==> src/rtl/alu_sequencer.sv <==
// Multi-cycle sequencer around an external registered ALU. It handles operand steering,
// flag generation, illegal-op and ALU-fault reporting. Define ALU_SEQ_DECIMAL_EN to enable BCD adjust for ADC/SBC.

`ifndef REG_WIDTH
`define REG_WIDTH 8
`endif
`ifndef OPP_WIDTH
`define OPP_WIDTH 3
`endif
`ifndef SUM
`define SUM 0
`endif
`ifndef AND
`define AND 1
`endif
`ifndef OR
`define OR 2
`endif
`ifndef XOR
`define XOR 3
`endif

module alu_sequencer #(
    parameter int DATA_W = `REG_WIDTH,
    parameter int FUNC_W = `OPP_WIDTH
) (
    input  logic              phi1,
    input  logic              reset_n,
    input  logic              req,
    input  logic [3:0]        op,
    input  logic [DATA_W-1:0] a,
    input  logic [DATA_W-1:0] b,
    input  logic              carry_in,
    input  logic              dec_mode,
    output logic              busy,
    output logic              done,
    output logic [DATA_W-1:0] result,
    output logic              result_we,
    output logic [3:0]        flags,
    output logic [3:0]        flags_mask,
    output logic              err,
    output logic [DATA_W-1:0] alu_a,
    output logic [DATA_W-1:0] alu_b,
    output logic [FUNC_W-1:0] alu_func,
    output logic              alu_carry_in,
    input  logic [DATA_W-1:0] alu_add,
    input  logic              alu_carry_out,
    input  logic              alu_wout
);

    // state      | meaning
    // IDLE       | waiting for req (accepts only when no completion is pending)
    // ISSUE      | operands driven to the ALU
    // CAPT       | binary ALU result available
    // ADJ_ISSUE  | decimal adjust constant driven to the ALU
    // ADJ_CAPT   | adjusted result available
    typedef enum logic [2:0] {IDLE, ISSUE, CAPT, ADJ_ISSUE, ADJ_CAPT} state_t;

    localparam logic [3:0] OP_ADC = 4'd0, OP_SBC = 4'd1, OP_AND = 4'd2, OP_ORA = 4'd3,
                           OP_EOR = 4'd4, OP_ASL = 4'd5, OP_ROL = 4'd6, OP_INC = 4'd7,
                           OP_DEC = 4'd8, OP_CMP = 4'd9;
    localparam logic [FUNC_W-1:0] F_SUM = FUNC_W'(`SUM);
    localparam logic [FUNC_W-1:0] F_AND = FUNC_W'(`AND);
    localparam logic [FUNC_W-1:0] F_OR  = FUNC_W'(`OR);
    localparam logic [FUNC_W-1:0] F_XOR = FUNC_W'(`XOR);
    localparam int MSB = DATA_W - 1;

    state_t            r_state;
    logic [3:0]        r_op;
    logic [DATA_W-1:0] r_a, r_b;
    logic              r_cin;
    logic              r_fin;
    logic [DATA_W-1:0] r_p_result, r_result;
    logic [3:0]        r_p_flags, r_flags, r_p_mask, r_mask;
    logic              r_p_we, r_we, r_p_err, r_err, r_done;

    logic [DATA_W-1:0] w_beff;
    logic [FUNC_W-1:0] w_func;
    logic              w_cin;
    logic [3:0]        w_mask;
    logic              w_we;
    logic              w_n, w_v, w_z, w_c, w_bad;
    logic              w_go_adj, w_finish;

`ifdef ALU_SEQ_DECIMAL_EN
    logic              r_dec;
    logic [DATA_W-1:0] r_bin;
    logic              r_bcout, r_werr;
    logic              w_hc, w_lo_adj, w_hi_adj;
    logic [DATA_W-1:0] w_adj;

    // High-digit correction for ADC keys off the whole binary sum exceeding 99,
    // so a low-digit carry into a 9 (e.g. 99+01) also adjusts the high digit.
    always_comb begin
        w_hc     = r_a[4] ^ w_beff[4] ^ r_bin[4];
        w_lo_adj = 1'b0;
        w_hi_adj = 1'b0;
        w_adj    = '0;
        if (r_op == OP_ADC) begin
            w_lo_adj = (r_bin[3:0] > 4'd9) || w_hc;
            w_hi_adj = (r_bin > DATA_W'(8'h99)) || r_bcout;
            w_adj    = DATA_W'({w_hi_adj ? 4'h6 : 4'h0, w_lo_adj ? 4'h6 : 4'h0});
        end else begin
            w_lo_adj = !w_hc;
            w_hi_adj = !r_bcout;
            w_adj    = DATA_W'((w_lo_adj ? 8'hFA : 8'h00) + (w_hi_adj ? 8'hA0 : 8'h00));
        end
    end

    assign w_go_adj = r_dec && (r_op == OP_ADC || r_op == OP_SBC);
`else
    logic w_unused_dec;
    assign w_unused_dec = dec_mode;
    assign w_go_adj     = 1'b0;
`endif

    always_comb begin
        w_beff = r_b;
        w_func = F_SUM;
        w_cin  = 1'b0;
        w_mask = 4'b0000;
        w_we   = 1'b1;
        case (r_op)
            OP_ADC: begin w_cin = r_cin; w_mask = 4'b1111; end
            OP_SBC: begin w_beff = ~r_b; w_cin = r_cin; w_mask = 4'b1111; end
            OP_AND: begin w_func = F_AND; w_mask = 4'b1010; end
            OP_ORA: begin w_func = F_OR;  w_mask = 4'b1010; end
            OP_EOR: begin w_func = F_XOR; w_mask = 4'b1010; end
            OP_ASL: begin w_beff = r_a; w_mask = 4'b1011; end
            OP_ROL: begin w_beff = r_a; w_cin = r_cin; w_mask = 4'b1011; end
            OP_INC: begin w_beff = '0; w_cin = 1'b1; w_mask = 4'b1010; end
            OP_DEC: begin w_beff = '1; w_mask = 4'b1010; end
            OP_CMP: begin w_beff = ~r_b; w_cin = 1'b1; w_mask = 4'b1011; w_we = 1'b0; end
            default: w_we = 1'b0;
        endcase
    end

    always_comb begin
        alu_a        = '0;
        alu_b        = '0;
        alu_func     = F_SUM;
        alu_carry_in = 1'b0;
        if (r_state == ISSUE) begin
            alu_a        = r_a;
            alu_b        = w_beff;
            alu_func     = w_func;
            alu_carry_in = w_cin;
        end
`ifdef ALU_SEQ_DECIMAL_EN
        else if (r_state == ADJ_ISSUE) begin
            alu_a = r_bin;
            alu_b = w_adj;
        end
`endif
    end

    // Flags of the final pass; V always reflects the binary pass.
    always_comb begin
        w_n   = alu_add[MSB];
        w_z   = (alu_add == '0);
        w_c   = alu_carry_out;
        w_v   = (r_a[MSB] == w_beff[MSB]) && (alu_add[MSB] != r_a[MSB]);
        w_bad = !alu_wout;
`ifdef ALU_SEQ_DECIMAL_EN
        if (r_state == ADJ_CAPT) begin
            w_v   = (r_a[MSB] == w_beff[MSB]) && (r_bin[MSB] != r_a[MSB]);
            w_c   = (r_op == OP_ADC) ? (r_bcout || w_hi_adj) : r_bcout;
            w_bad = !alu_wout || r_werr;
        end
`endif
    end

    assign w_finish = (r_state == CAPT && !w_go_adj) || (r_state == ADJ_CAPT);

    // Completion is staged through r_fin so done lands one edge after the final capture.
    always_ff @(posedge phi1 or negedge reset_n) begin
        if (!reset_n) begin
            r_state    <= IDLE;
            r_op       <= '0;
            r_a        <= '0;
            r_b        <= '0;
            r_cin      <= 1'b0;
            r_fin      <= 1'b0;
            r_p_result <= '0;
            r_p_flags  <= '0;
            r_p_mask   <= '0;
            r_p_we     <= 1'b0;
            r_p_err    <= 1'b0;
            r_result   <= '0;
            r_flags    <= '0;
            r_mask     <= '0;
            r_we       <= 1'b0;
            r_err      <= 1'b0;
            r_done     <= 1'b0;
`ifdef ALU_SEQ_DECIMAL_EN
            r_dec      <= 1'b0;
            r_bin      <= '0;
            r_bcout    <= 1'b0;
            r_werr     <= 1'b0;
`endif
        end else begin
            r_done <= 1'b0;
            r_err  <= 1'b0;
            r_fin  <= 1'b0;
            if (r_fin) begin
                r_done   <= 1'b1;
                r_err    <= r_p_err;
                r_result <= r_p_result;
                r_flags  <= r_p_flags;
                r_mask   <= r_p_mask;
                r_we     <= r_p_we;
            end
            case (r_state)
                IDLE: begin
                    if (req && !r_fin) begin
                        r_op  <= op;
                        r_a   <= a;
                        r_b   <= b;
                        r_cin <= carry_in;
`ifdef ALU_SEQ_DECIMAL_EN
                        r_dec <= dec_mode;
`endif
                        if (op <= OP_CMP) begin
                            r_state <= ISSUE;
                        end else begin
                            r_fin    <= 1'b1;
                            r_p_err  <= 1'b1;
                            r_p_we   <= 1'b0;
                            r_p_mask <= 4'b0000;
                        end
                    end
                end
                ISSUE:     r_state <= CAPT;
`ifdef ALU_SEQ_DECIMAL_EN
                CAPT: begin
                    r_bin   <= alu_add;
                    r_bcout <= alu_carry_out;
                    r_werr  <= !alu_wout;
                    if (w_go_adj) r_state <= ADJ_ISSUE;
                end
                ADJ_ISSUE: r_state <= ADJ_CAPT;
`endif
                default: ;
            endcase
            if (w_finish) begin
                r_state    <= IDLE;
                r_fin      <= 1'b1;
                r_p_result <= alu_add;
                r_p_flags  <= {w_n, w_v, w_z, w_c};
                r_p_mask   <= w_bad ? 4'b0000 : w_mask;
                r_p_we     <= !w_bad && w_we;
                r_p_err    <= w_bad;
            end
        end
    end

    assign busy       = (r_state != IDLE) || r_fin;
    assign done       = r_done;
    assign err        = r_err;
    assign result     = r_result;
    assign result_we  = r_we;
    assign flags      = r_flags;
    assign flags_mask = r_mask;

endmodule
==> config.mk <==
export PLATFORM = ihp-sg13g2
export DESIGN_NAME = alu_sequencer
export DESIGN_NICKNAME = d
export VERILOG_FILES = /design/src/rtl/alu_sequencer.sv
export SDC_FILE = /design/constraint.sdc
export NUM_CORES = 1
export LEC_CHECK = 0
export BUFFER_PORTS_ARGS = -buffer_cell sg13g2_buf_4
export CAP_MARGIN = 20
export CORE_MARGIN = 18
export CORE_UTILIZATION = 39
export CTS_CLUSTER_SIZE = 5
export DETAILED_ROUTE_END_ITERATION = 6
export PLACE_DENSITY = 0.67
export SYNTH_ARGS = -nofsm -noshare
export SYNTH_HDL_FRONTEND = slang
export SYNTH_SLANG_ARGS = --single-unit
==> constraint.sdc <==
create_clock -name phi1 -period 2.2 [get_ports phi1]
set_clock_uncertainty 0.05 [all_clocks]
set_input_delay 0.44 -clock phi1 [delete_from_list [all_inputs] [get_ports phi1]]
set_output_delay 0.44 -clock phi1 [all_outputs]
set_load 0.05 [all_outputs]
==> ihp-sg13g2_excerpts/config.mk <==
# From ihp-sg13g2/config.mk (excerpt)
# The design's config.mk overrides what is set with ?=.
export DONT_USE_CELLS += \
sg13g2_lgcp_1 \
sg13g2_sighold \
sg13g2_slgcp_1 \
sg13g2_dfrbp_2
export IO_PLACER_V ?= Metal2
export IO_PLACER_H ?= Metal3
export MIN_ROUTING_LAYER    ?= Metal2
export MAX_ROUTING_LAYER    ?= Metal5
==> ihp-sg13g2_excerpts/tech.lef <==
# From ihp-sg13g2/lef/sg13g2_tech.lef (excerpt)
LAYER Metal2
  TYPE ROUTING ;
  DIRECTION VERTICAL ;
  PITCH 0.48 ;
  WIDTH 0.20 ;
END Metal2
LAYER Metal3
  TYPE ROUTING ;
  DIRECTION HORIZONTAL ;
  PITCH 0.42 ;
  WIDTH 0.20 ;
END Metal3
LAYER Metal4
  TYPE ROUTING ;
  DIRECTION VERTICAL ;
  PITCH 0.48 ;
  WIDTH 0.20 ;
END Metal4
LAYER Metal5
  TYPE ROUTING ;
  DIRECTION HORIZONTAL ;
  PITCH 0.42 ;
  WIDTH 0.20 ;
END Metal5
# From ihp-sg13g2/lef/sg13g2_stdcell.lef (excerpt)
SITE CoreSite
  CLASS CORE ;
  SIZE 0.48 BY 3.78 ;
END CoreSite
==> ihp-sg13g2_excerpts/setRC.tcl <==
# From ihp-sg13g2/setRC.tcl (excerpt)
# kohm/um and pF/um, for estimates until the routed wires are extracted.
set_layer_rc -layer Metal2 -resistance 2.53519E-03 -capacitance 1.69121E-04
set_layer_rc -layer Metal3 -resistance 1.54329E-03 -capacitance 1.82832E-04
set_layer_rc -layer Metal4 -resistance 6.31424E-04 -capacitance 1.66454E-04
set_layer_rc -layer Metal5 -resistance 6.84051E-04 -capacitance 8.57431E-05
set_wire_rc -signal -resistance 2.07259E-03 -capacitance 1.73072E-04
set_wire_rc -clock -resistance 2.48603E-03 -capacitance 1.44812E-04
==> ihp-sg13g2_excerpts/cells.lib <==
/* An excerpt, not the whole library; the values are those that the flow read. Cells: for some kinds
   of gate, the type with the most instances after synthesis (run 1). It also covers part of the
   worst setup path after synthesis (run 1). Delay tables are given for some arcs of that path, cut
   to the rows and columns near its slews and loads. Further tables are examples, with their first
   few index points only. Other cells, attributes and tables are omitted. */
/* ihp-sg13g2/lib/sg13g2_stdcell_typ_1p20V_25C.lib */
library (sg13g2_stdcell_typ_1p20V_25C) {
  delay_model : table_lookup;
  capacitive_load_unit (1,pf);
  leakage_power_unit : "1pW";
  time_unit : "1ns";
  voltage_unit : "1V";
  input_threshold_pct_fall : 50;
  input_threshold_pct_rise : 50;
  nom_temperature : 25;
  nom_voltage : 1.2;
  output_threshold_pct_fall : 50;
  output_threshold_pct_rise : 50;
  slew_lower_threshold_pct_fall : 20;
  slew_lower_threshold_pct_rise : 20;
  slew_upper_threshold_pct_fall : 80;
  slew_upper_threshold_pct_rise : 80;
  operating_conditions (sg13g2_stdcell_typ_1p20V_25C) {
    process : 1;
    temperature : 25;
    voltage : 1.2;
  }
  power_lut_template (POWER_7x7ds1) {
    variable_1 : input_transition_time;
    variable_2 : total_output_net_capacitance;
  }
  lu_table_template (TIMING_DELAY_7x7ds1) {
    variable_1 : input_net_transition;
    variable_2 : total_output_net_capacitance;
  }
  power_lut_template (passive_POWER_7x1ds1) {
    variable_1 : input_transition_time;
  }
  cell (sg13g2_buf_1) {
    area : 7.2576;
    pin (X) {
      direction : "output";
      function : "A";
      timing () {
        related_pin : "A";
        timing_sense : positive_unate;
        timing_type : combinational;
        cell_rise (TIMING_DELAY_7x7ds1) {
          index_1 ("0.0186, 0.0966");
          index_2 ("0.0234, 0.039");
          values ( \
            "0.115315, 0.158891", \
            "0.149228, 0.192875" \
          );
        }
      }
    }
    pin (A) {
      direction : "input";
      capacitance : 0.00226339;
    }
  }
  cell (sg13g2_buf_16) {
    area : 45.36;
    pin (X) {
      direction : "output";
      function : "A";
      timing () {
        related_pin : "A";
        timing_sense : positive_unate;
        timing_type : combinational;
        cell_rise (TIMING_DELAY_7x7ds1) {
          index_1 ("0.0186, 0.0966");
          index_2 ("0.001, 0.3744");
          values ( \
            "0.0559696, 0.129942", \
            "0.09361, 0.168776" \
          );
        }
      }
    }
    pin (A) {
      direction : "input";
      capacitance : 0.0170499;
    }
  }
  cell (sg13g2_dfrbpq_1) {
    area : 48.9888;
    cell_leakage_power : 510.516;
    pin (Q) {
      direction : "output";
      function : "IQ";
      timing () {
        related_pin : "CLK";
        timing_sense : non_unate;
        timing_type : rising_edge;
        cell_rise (TIMING_DELAY_7x7ds1) {
          index_1 ("0.0186, 0.0966, 0.174");
          index_2 ("0.001, 0.0234");
          values ( \
            "0.156312, 0.221556", \
            "0.193883, 0.259702", \
            "0.219552, 0.28525" \
          );
        }
      }
    }
    pin (CLK) {
      direction : "input";
      capacitance : 0.00276968;
      internal_power () {
        rise_power (passive_POWER_7x1ds1) {
          index_1 ("0.0186, 0.0966");
          values ( \
            "0.0110468, 0.0106605" \
          );
        }
      }
    }
    pin (D) {
      direction : "input";
      capacitance : 0.00141962;
    }
    pin (RESET_B) {
      direction : "input";
      capacitance : 0.00508666;
    }
    ff (IQ,IQN) {
      clear : "RESET_B'";
      clocked_on : "CLK";
      next_state : "D";
    }
  }
  cell (sg13g2_mux2_1) {
    area : 18.144;
    cell_leakage_power : 246.339;
    pin (X) {
      direction : "output";
      function : "(!S*A0)+(S*A1)";
      internal_power () {
        related_pin : "S";
        rise_power (POWER_7x7ds1) {
          index_1 ("0.0186, 0.0966, 0.174");
          index_2 ("0.001, 0.0234, 0.039");
          values ( \
            "0.00907677, 0.00945737, 0.00948487", \
            "0.00898543, 0.00934673, 0.00940513", \
            "0.00895423, 0.00924473, 0.00930633" \
          );
        }
      }
    }
    pin (A0) {
      direction : "input";
      capacitance : 0.00278055;
    }
    pin (A1) {
      direction : "input";
      capacitance : 0.00288461;
    }
    pin (S) {
      direction : "input";
      capacitance : 0.00505031;
    }
  }
  cell (sg13g2_nor4_1) {
    area : 10.8864;
    pin (Y) {
      direction : "output";
      function : "!(A+B+C+D)";
      timing () {
        related_pin : "D";
        timing_sense : negative_unate;
        timing_type : combinational;
        cell_rise (TIMING_DELAY_7x7ds1) {
          index_1 ("0.0186, 0.0966, 0.174");
          index_2 ("0.039, 0.0648");
          values ( \
            "0.524092, 0.827121", \
            "0.550425, 0.854404", \
            "0.577371, 0.881373" \
          );
        }
      }
    }
    pin (A) {
      direction : "input";
      capacitance : 0.00298675;
    }
    pin (B) {
      direction : "input";
      capacitance : 0.003003;
    }
    pin (C) {
      direction : "input";
      capacitance : 0.00297233;
    }
    pin (D) {
      direction : "input";
      capacitance : 0.00283259;
    }
  }
  cell (sg13g2_o21ai_1) {
    area : 9.072;
    cell_leakage_power : 126.64;
    pin (Y) {
      direction : "output";
      function : "!((A1+A2)*B1)";
    }
    pin (A1) {
      direction : "input";
      capacitance : 0.00337155;
    }
    pin (A2) {
      direction : "input";
      capacitance : 0.0033406;
    }
    pin (B1) {
      direction : "input";
      capacitance : 0.00320963;
    }
  }
  cell (sg13g2_xnor2_1) {
    area : 14.5152;
    pin (Y) {
      direction : "output";
      function : "!(A^B)";
      timing () {
        related_pin : "B";
        timing_sense : non_unate;
        timing_type : combinational;
        cell_fall (TIMING_DELAY_7x7ds1) {
          index_1 ("0.0186, 0.0966, 0.174, 0.3294");
          index_2 ("0.001, 0.0234, 0.039");
          values ( \
            "0.0417193, 0.137047, 0.201079", \
            "0.0675306, 0.173567, 0.238452", \
            "0.0833229, 0.204682, 0.272579", \
            "0.103702, 0.256029, 0.332223" \
          );
        }
      }
    }
    pin (A) {
      direction : "input";
      capacitance : 0.00562179;
    }
    pin (B) {
      direction : "input";
      capacitance : 0.00508831;
    }
  }
}
* Word level (Yosys, flattened, before mapping)
Index checks and enable logic that the tools add are counted.
Operators by class: $lt $le $gt $ge 1, bitwise operators 1, mux-type cells 32, eq/ne operators 17, reductions and logical operators 25
Operators with widths (number):
- 8-bit case mux with 4 select lines | 1
- 4-bit 2-to-1 mux | 5
- 4-bit by 3-bit equality test with 1-bit output (second input constant) | 4
- 1-bit 2-to-1 mux | 16
- 8-bit 2-to-1 mux | 2
- 3-bit 2-to-1 mux | 4
- 4-bit case mux with 3 select lines | 1
- 9-bit OR reduction | 1
- 4-bit by 2-bit equality test with 1-bit output (second input constant) | 2
- 4-bit equality test (second input constant) | 2
- 8-bit logical NOT | 1
- 8-bit NOT | 1
- 2-bit OR reduction | 4
- 3-bit inequality test (second input constant) | 2
- 2-bit case mux with 3 select lines | 1
- 3-bit case mux with 2 select lines | 1
- 3-bit AND reduction | 2
- 3-bit nonzero test | 2
- 3-bit OR reduction | 2
- 5-bit OR reduction | 1
- 4-bit by 1-bit equality test with 1-bit output (second input constant) | 1
- 4-bit <= comparator (second input constant) | 1
- 4-bit logical NOT | 1
- 2-bit nonzero test | 2
- other kinds (12) | 16
Word-level totals: bits of input ports 35, output and inout port bits 40, logic and storage cells 93, register bits after elaboration 62

* Depth between registers and ports, before layout
Gate-level depths: netlist (run 1).
depth after elaboration 5, gate-level depth with buffers 7

* Least setup slack after synthesis (run 1)
OpenSTA, ideal clock, no wires.
path kind flip-flop to output port, start register r_op[1], end output port alu_func[0], required time 1.710 ns, path buffers 2, stages on the path, launching flop included 5, slack 0.535 ns, arrival time 1.175 ns, cell sequence dfrbpq_1 buf_16 buf_1 xnor2_1 nor4_1
On the way: longest elaborated chain between the ends 3, elaborated cells on any way between the ends 5, classes of those cells eq/ne: 3; mux: 2
Ends and longest elaborated chain:
- start, declared | line 69 | logic [3:0] r_op;
- start signal, assigned | line 216 | r_op <= op;
- 4-bit by 3-bit equality test with 1-bit output / 4-bit by 2-bit equality test with 1-bit output (equally long branches) | line 123 | case (r_op)
- 2-bit case mux with 3 select lines * | line 123
- 3-bit 2-to-1 mux * | line 143 | if (r_state == ISSUE) begin
- end, declared | line 44 | output logic [FUNC_W-1:0] alu_func,
Every way passes the cells marked *; elsewhere a longest branch is shown, timed or not.

* Worst setup path in the final report (run 1)
start register r_op[0], end output port alu_b[4]
On the way: longest elaborated chain between the ends 4, elaborated cells on any way between the ends 10, classes of those cells eq/ne: 6; mux: 2; reduce/logical: 2
Ends and longest elaborated chain:
- 4-bit by 3-bit equality test with 1-bit output (tied with other cells) | line 123
- 2-bit OR reduction (no line)
- 8-bit case mux with 4 select lines * | line 123
- 8-bit 2-to-1 mux * | line 143
- end, declared | line 43 | output logic [DATA_W-1:0] alu_b,
Marked as above.

* Cells and area after synthesis (run 1), for the excerpt's cell types
Instances and area:
- dfrbpq_1 | number 57, area of all instances 2792.4 µm²
- mux2_1 | number 44, area of all instances 798.3 µm²
- o21ai_1 | number 22, area of all instances 199.6 µm²
- buf_1 | number 11, area of all instances 79.8 µm²
- nor4_1 | number 3, area of all instances 32.7 µm²
- buf_16 | number 1, area of all instances 45.4 µm²
- xnor2_1 | number 1, area of all instances 14.5 µm²
- types not in the excerpt (26) | number 110, area of all instances 1122.6 µm²
- all cells | number 249, area of all instances 5085.3 µm²

* Worst setup path after synthesis (run 1), arc by arc
OpenSTA, ideal clock, no wires.
Start of the path: path kind flip-flop to output port, launch clock arrival 0.0000 ns
Arcs:
- dfrbpq_1 | timing arc CLK -> Q, edge in and out rise -> rise, input slew 0.0000 ns, load 0.0173 pF, arc delay 0.1948 ns
- buf_16 | timing arc A -> X, edge in and out rise -> rise, input slew 0.0798 ns, load 0.0363 pF, arc delay 0.0926 ns
- buf_1 | timing arc A -> X, edge in and out rise -> rise, input slew 0.0258 ns, load 0.0312 pF, arc delay 0.1401 ns
- xnor2_1 | timing arc B -> Y, edge in and out rise -> fall, input slew 0.1349 ns, load 0.0027 pF, arc delay 0.0842 ns
- nor4_1 | timing arc D -> Y, edge in and out fall -> rise, input slew 0.0478 ns, load 0.0500 pF, arc delay 0.6633 ns
At the end point: arrival time 1.1750 ns, required time 1.7100 ns, slack 0.5350 ns

==> flow_summary.toml, run 1 <==
[timing]
setup_violations = 0
drv_slew = 0
fin_crit_sh = 0.9140
worst_pin_slew_ps = 304.1
finalHoldViolCount = 0
rsz0062_at_grt = "false"
drv_fanout = 1
max_freq_mhz = 497.3
min_period_ps = 2011
worst_hold_slack_ps = 218.2
slew_headroom = 0.8787
fin_tns_setup_ps = 0

[setup_path]
arrival_ps = 1520
r2r_slack_ps = 890
startpoint = "r_op[0]$_DFFE_PN0P_"
crit_chain = "buf_1 -> xor2_1 -> nor2b_2 -> a22oi_1 -> a21oi_1 -> buf_4"
cp_slowest_cell = "nor2b_2"
worstRegToRegCells = 5
max_stage_delay_ps = 230
cp-end-kind = "output port"
crit_path_start_kind = "flip-flop"
worstPathMaxFanout = 6
worstPathRequired_ps = 1710
worstReg2RegStart = "r_fin$_DFF_PN0_"
critical_path_class = "reg2out"
rr_endpoint = "r_a[7]$_DFFE_PN0P_"

[synthesis]
ys_types = 33
synth.avg_cell_area_um2 = 20.42
ys_warn_count = 1
synth_ff_type = "dfrbpq_1"
syn-instance-count = 249
synth_seq_cells = 57
mappedNetlistArea_mm2 = 0.005086
ys_seq_area_frac = 0.5491
synth_fp_nets = 284

[floorplan]
taps = 0
coreArea_mm2 = 0.01247
dieArea_mm2 = 0.02256
initial_core_util = 0.4078
io_pins = 75
die_width_um = 150.2
num_rows = 29
die_h_um = 150.2

[finish]
final_nets = 385
drive_gt1_frac = 0.2704
n_antenna_cell = 0
final_common_cell = "buf_4"
final_cell_mix = "buf_4, dfrbpq_1, mux2_1, buf_1, o21ai_1"
area_delta_synth_final_pct = 28.04

[pwr]
p_int_w = 0.003460
p_leak_nw = 425.1
pwr-share-clk = 0.174
power_frac_comb = 0.367
irDropWorstVdd_mv = 13.14
seqPwrFrac = 0.459
sw_frac_of_total = 0.3108
switching_power_w = 0.001560
p_per_area_mw_per_mm2 = 770.9

[drt]
dr_wl_metal3_um = 4613
drtIter0Drc = 106
route.vias.total = 2165
drtAntennaViolNets = 0
wl_per_cell_um = 28.45
drt_wl_total_um = 10100
drtPass1Iterations = 4
wl_metal4_um = 150
metal2Wirelength_um = 5337
drc = 0
viasPerCell = 6.099

[hold_path]
min_from = "op[2]"
hold_path_end = "r_op[2]$_DFFE_PN0P_"
whs_path_depth = 3
hold_path.class = "in2reg"

[clocking]
clk-insertion-delay-late_ps = 330
cts_buffer_depth = 2
cts_buffers = 17
postCtsSetupBuffers = 0
clkSinkCount = 57
tritoncts = "built"
cts_resized = 0
hold_buffers = 0
htree_levels = 4
path_clk_slew_ps = 30
cts-root-buf = "buf_4"

[global_route]
grt_pass1_vias = 2240
grt.overflow.total = 0
grt_start_max_net_pins = 17
grt_first_pass_wirelength_um = 15530
grt_usage = 0.06423
grt_antenna_before_repair = 0

[placement]
place_congestion = 0.5083
portBuffers = 72
dp_hpwl_um = 7676

[flow_run]
max_cap_viol_count = 0

[outcome]
violations = "max-fanout violations"
status = "complete, but fails checks"
[worst max-delay path, delay by kind of cell (launching register included)]
family          cells  cell delay [ps]
simple gates        1              230
flops               1              220
compound gates      2              230
xor+xnor            1              190
buf+inv             2              320
[cell families after synthesis]
logic type                Yosys count  synth area share
AOI/OAI and AO/OA                  53            0.1052
xor gates and xnor gates            2          0.005709
buffers and inverters              23           0.05602
DFF                                57            0.5491
muxes                              44            0.1570
other                               1          0.001427
and+or+nand+nor                    69            0.1256
[stage by stage]
stage	util	instance area (µm²)	cells	total power [W]	setup slack, ps
finish	0.5222	6512	355	0.005020	189.1
global route	0.5222	6512	355	0.005283	61.11
CTS	0.5222	6512	355	0.005062	195.0
detailed placement	0.4877	6082	331	0.004164	556.5
global placement	0.4877	6082	331	0.004118	576.6
floorplan	-	5086	249	0.003673	535.0
[power groups by stage]
stage	registers, W	logic [W]	clock network (W)
2_1_floorplan	0.00243	0.00124	0
3_3_place_gp	0.00231	0.00181	0
3_5_place_dp	0.00232	0.00184	0
4_1_cts	0.00231	0.00186	0.000892
5_1_grt	0.00236	0.00198	0.000943
6_report	0.00230	0.00184	0.000873
[worst max path at each step]
stage	endpoint	slack [ps]	cells past startpoint
2_1_floorplan	alu_func[0]	540	4
3_3_place_gp	alu_b[1]	580	6
3_5_place_dp	alu_b[1]	560	6
4_1_cts	alu_b[1]	190	6
5_1_grt	alu_b[1]	60	6
6_report	alu_b[4]	190	6
[flip-flops by register name (all words and copies together), names as in the netlist, 2 cells and up]
signal and count:
flags_mask 3, r_b 8, r_p_mask 3, r_a 8, r_op 4, r_state 2, flags 3, result 8
r_p_flags 3, r_p_result 8
[cells in the mapped netlist, drive strengths merged, types with 2 or more instances]
cell type / count / area, µm²
a22oi: 13 / 141.0
o21ai: 22 / 199.6
dfrbpq: 57 / 2792
nor4: 3 / 32.66
nand3b: 3 / 38.10
or3: 2 / 25.40
a21o: 7 / 88.91
nand4: 2 / 21.77
nor2: 7 / 58.06
and2: 13 / 117.9
inv: 4 / 23.59
nand3: 6 / 54.43
a21oi: 10 / 90.72
nand2: 16 / 116.1
nand2b: 9 / 87.09
buf: 19 / 261.3
nor3: 2 / 25.40
mux2: 44 / 798.3
nor2b: 4 / 39.92
[final cells by class]
| cell class | count | area [µm²] |
|---|---|---|
| clock buffers | 17 | 391.9 |
| clock inverters | 7 | 38.10 |
| fillers | 681 | 5958 |
| inverters | 4 | 23.59 |
| multi-input cells | 168 | 2001 |
| flip-flops and latches | 57 | 2792 |
| tie cells | 1 | 7.258 |
| repair buffers | 101 | 1257 |
[per-layer routing]
metal | GRT usage | share of wire | up-vias
Metal1 | - | - | 1131
Metal2 | 0.1581 | 0.53 | 992
Metal3 | 0.1028 | 0.46 | 42
Metal4 | 0.002259 | 0.015 | 0
Metal5 | 0 | 0 | -
No activity file was read; power rests on OpenSTA's default activity.
==> inputs of run 2 (changes only) <==
- CORE_UTILIZATION: 39 -> 49
- PLACE_DENSITY: 0.67 -> 0.83
- clock period: 2.2 -> 1.65 ns (I/O delays scaled with it)
==> flow_summary.toml, run 2 (synthesis gave the netlist of run 1 again) <==
[floorplan]
dieArea_mm2 = 0.01901
initial_core_util = 0.5109
die_width_um = 137.9
num_rows = 26
coreArea_mm2 = 0.009954
io_pins = 75
taps = 0
die_h_um = 137.9

[drt]
route.vias.total = 2192
viasPerCell = 5.957
wl_metal4_um = 288
metal2Wirelength_um = 5502
dr_wl_metal3_um = 4302
drtIter0Drc = 198
drtPass1Iterations = 4
wl_per_cell_um = 27.42
drt_wl_total_um = 10090
highest_layer = "Metal4"
drc = 0
drtAntennaViolNets = 0

[clocking]
cts-root-buf = "buf_4"
tritoncts = "built"
hold_buffers = 0
htree_levels = 4
clk-insertion-delay-late_ps = 330
path_clk_slew_ps = 30
cts_buffers = 17
clkSinkCount = 57
cts_buffer_depth = 2

[finish]
area_delta_synth_final_pct = 32.96
final_common_cell = "buf_4"
n_antenna_cell = 0
final_nets = 398
final_cell_mix = "buf_4, dfrbpq_1, mux2_1, buf_1, buf_8"
drive_gt1_frac = 0.3261
fillerInstances = 447

[setup_path]
arrival_ps = 1280
critical_path_class = "reg2out"
worstPathRequired_ps = 1270
cp-end-kind = "output port"
crit_path_start_kind = "flip-flop"
r2r_slack_ps = 400
rr_endpoint = "r_p_flags[2]$_DFFE_PN0P_"
worstReg2RegStart = "r_op[1]$_DFFE_PN0P_"
worstRegToRegCells = 8
worstPathMaxFanout = 6

[timing]
rsz0062_at_grt = "true"
fin_crit_sh = 1.003
finalHoldViolCount = 0
fin_tns_setup_ps = -8.102
drv_slew = 0
min_period_ps = 1655
max_freq_mhz = 604.1
setup_violations = 2
drv_fanout = 1
worst_hold_slack_ps = 115.9
fin_ws_ps = -5.306
worst_pin_slew_ps = 259.4
slew_headroom = 0.8965

[hold_path]
hold_path.class = "in2reg"
hold_path_end = "r_op[3]$_DFFE_PN0P_"
min_from = "op[3]"
whs_path_depth = 3

[global_route]
grt_start_max_net_pins = 17
grt_pass1_vias = 2268
grt.overflow.total = 0
grt_antenna_before_repair = 0
grt_usage = 0.07466
grt_first_pass_wirelength_um = 15530

[outcome]
status = "complete, but fails checks"
violations = "max-fanout violations, negative setup slack"

[pwr]
p_leak_nw = 262.2
irDropWorstVdd_mv = 9.529
p_per_area_mw_per_mm2 = 1023

[placement]
dp_hpwl_um = 7689
portBuffers = 72
place_congestion = 0.5207

[flow_run]
max_cap_viol_count = 0
==> run 2: area by class of cell <==
type | count | area [µm²] | area share
clock buffers | 17 | 391.9 | 0.05796
clock inverters | 7 | 38.10 | 0.005635
inverters | 4 | 25.40 | 0.003756
multi-input cells | 168 | 2056 | 0.3040
flip-flops and latches | 57 | 2798 | 0.4137
tie cells | 1 | 7.258 | 0.001073
repair buffers | 114 | 1446 | 0.2138
==> run 2: worst max path at each step <==
stage                        startpoint     endpoint  depth (start not counted)
finish              r_op[3]$_DFFE_PN0P_     alu_b[0]                          7
global route        r_op[1]$_DFFE_PN0P_     alu_b[0]                          7
CTS                 r_op[1]$_DFFE_PN0P_     alu_b[2]                          6
global placement    r_op[1]$_DFFE_PN0P_     alu_b[2]                          5
detailed placement  r_op[1]$_DFFE_PN0P_     alu_b[2]                          5
floorplan           r_op[1]$_DFFE_PN0P_  alu_func[0]                          4
==> run 2: metal layers <==
metal	global-route usage	up-vias
Metal5	0	-
Metal1	-	1163
Metal4	0.0004871	0
Metal3	0.1109	50
Metal2	0.1985	979
==> run 2: critical path, stage by stage, from the launching register on <==
cell      delay (ps)
dfrbpq_1         250
buf_2            140
nand2b_1          80
a21o_1           120
a21oi_1           70
a221oi_1          50
nor2_1           120
buf_8            120
==> run 2: per-stage QoR <==
stage	power, W	worst slack [ps]	utilization	instances	area, µm²
global route	0.007237	-119.6	0.6794	368	6762
global placement	0.005476	291.6	0.6157	337	6129
floorplan	0.004898	95.01	-	249	5086
CTS	0.006860	6.118	0.6712	363	6681
detailed placement	0.005563	206.6	0.6157	337	6129
finish	0.006915	-5.306	0.6794	368	6762
==> run 2: report_power, final <==
group	internal, W	switching, W
registers	0.00274	0.000345
logic	0.00128	0.00141
clock network	0.000742	0.000405
==> run 2: what timing repair did <==
action	CTS	global route
hold endpoints to repair	0	0
pin swaps	4	4
setup buffers	2	5
setup endpoints to repair	13	17
resized for setup	22	6
==> inputs of run 3 (changes only) <==
- CAP_MARGIN: 20 -> not set
- CORE_UTILIZATION: 49 -> 45
- PLACE_DENSITY: 0.83 -> 0.78
==> flow_summary.toml, run 3 (synthesis gave the netlist of run 1 again) <==
[finish]
final_cell_mix = "buf_4, dfrbpq_1, mux2_1, buf_1, buf_8"
area_delta_synth_final_pct = 33.11
n_antenna_cell = 0
drive_gt1_frac = 0.3370
fin_util = 0.6281
final_nets = 395
final_common_cell = "buf_4"

[drt]
drt_wl_total_um = 10030
wl_metal4_um = 327
viasPerCell = 6.055
route.vias.total = 2210
drc = 0
dr_wl_metal3_um = 4350
drtPass1Iterations = 4
drtIter0Drc = 179
metal2Wirelength_um = 5353
wl_per_cell_um = 27.48
drtAntennaViolNets = 0

[pwr]
total_power_w = 0.006925
pwr-share-clk = 0.164
power_frac_comb = 0.390
p_leak_nw = 311.9
p_int_w = 0.004768
irDropWorstVdd_mv = 10.23
p_per_area_mw_per_mm2 = 1023
sw_frac_of_total = 0.3114
seqPwrFrac = 0.447
switching_power_w = 0.002157

[timing]
fin_crit_sh = 0.9928
worst_hold_slack_ps = 118.5
finalHoldViolCount = 0
slew_headroom = 0.8865
max_freq_mhz = 610.5
min_period_ps = 1638
worst_pin_slew_ps = 284.5
drv_fanout = 1
setup_violations = 0
rsz0062_at_grt = "true"
drv_slew = 0

[clocking]
clkSinkCount = 57
cts_buffers = 17
htree_levels = 4
cts-root-buf = "buf_4"
hold_buffers = 0
path_clk_slew_ps = 30
tritoncts = "built"
clk-insertion-delay-late_ps = 330
cts_buffer_depth = 2

[floorplan]
coreArea_mm2 = 0.01078
initial_core_util = 0.4719
taps = 0
num_rows = 27
die_width_um = 142.3
dieArea_mm2 = 0.02025
io_pins = 75
die_h_um = 142.3

[setup_path]
cp-end-kind = "output port"
worstPathMaxFanout = 5
critical_path_class = "reg2out"
arrival_ps = 1260
worstPathRequired_ps = 1270
crit_path_start_kind = "flip-flop"

[outcome]
violations = "max-fanout violations"
status = "complete, but fails checks"

[global_route]
grt_antenna_before_repair = 0
grt_start_max_net_pins = 17
grt.overflow.total = 0
grt_usage = 0.07021
grt_first_pass_wirelength_um = 15210
grt_pass1_vias = 2242

[flow_run]
max_cap_viol_count = 0

[placement]
place_congestion = 0.5310
dp_hpwl_um = 7706
portBuffers = 72

[hold_path]
hold_path.class = "in2reg"
run 3: cell count changes in the layout (fill, tap and decap cells not counted), sizes merged:
cell	delta
buf	-3
run 3: layer usage:
| layer | vias up | GRT usage | share of wire |
|---|---|---|---|
| Metal1 | 1151 | - | - |
| Metal2 | 983 | 0.1795 | 0.53 |
| Metal3 | 76 | 0.1074 | 0.43 |
| Metal4 | 0 | 0.002544 | 0.033 |
| Metal5 | - | 0 | 0 |
run 3: final timing paths:
kind                                     start                        to  slack (ps)  cells past startpoint
max in group asynchronous              reset_n     result[1]$_DFFE_PN0P_         920                      3
min in group asynchronous              reset_n        r_a[3]$_DFFE_PN0P_         150                      1
setup reg to reg           r_op[1]$_DFFE_PN0P_  r_p_flags[2]$_DFFE_PN0P_         380                      8
setup / recovery           r_op[1]$_DFFE_PN0P_                  alu_b[0]          10                      7
hold / removal                           op[3]       r_op[3]$_DFFE_PN0P_         120                      3
hold reg to reg            r_p_err$_DFFE_PN0P_             err$_DFF_PN0_         230                      1
run 3: power by group through the flow:
| stage | clock [W] | sequential, W | combinational, W |
|---|---|---|---|
| floorplan | 0 | 0.00324 | 0.00166 |
| detailed placement | 0 | 0.00310 | 0.00246 |
| CTS | 0.00116 | 0.00310 | 0.00258 |
| global placement | 0 | 0.00307 | 0.00240 |
| finish | 0.00113 | 0.00309 | 0.00270 |
| global route | 0.00122 | 0.00316 | 0.00289 |
run 3: area by class of cell:
cell class,instances,area [µm²]
Fill cell,521,4008
Sequential cell,57,2800
Multi-Input combinational cell,168,2072
Timing Repair Buffer,111,1435
Clock buffer,17,391.9
Clock inverter,7,38.10
Inverter,4,25.40
Tie cell,1,7.258
run 3: metrics by stage:
step                      instances  setup slack (ps)  instance area, µm²  setup TNS, ps
after floorplan                 249             95.01                5086              0
after global placement          334             242.0                6105              0
after detailed placement        334             220.0                6105              0
after CTS                       361            -39.06                6652         -46.11
after global routing            365            -109.3                6770         -672.8
final                           365             11.90                6770              0
run 3: critical path: stages (launching register included):
cell and delay, ps:
dfrbpq_2 210, xor2_1 150, buf_1 110, nand2_2 50
o21ai_1 100, a221oi_1 100, nor2_2 100, buf_8 110
run 3: repair_timing:
action | 4_1_cts | 5_1_grt
resized for setup | 20 | 14
setup buffers | 3 | 4
endpoints found under the setup margin | 13 | 13
pin swaps | 4 | 9
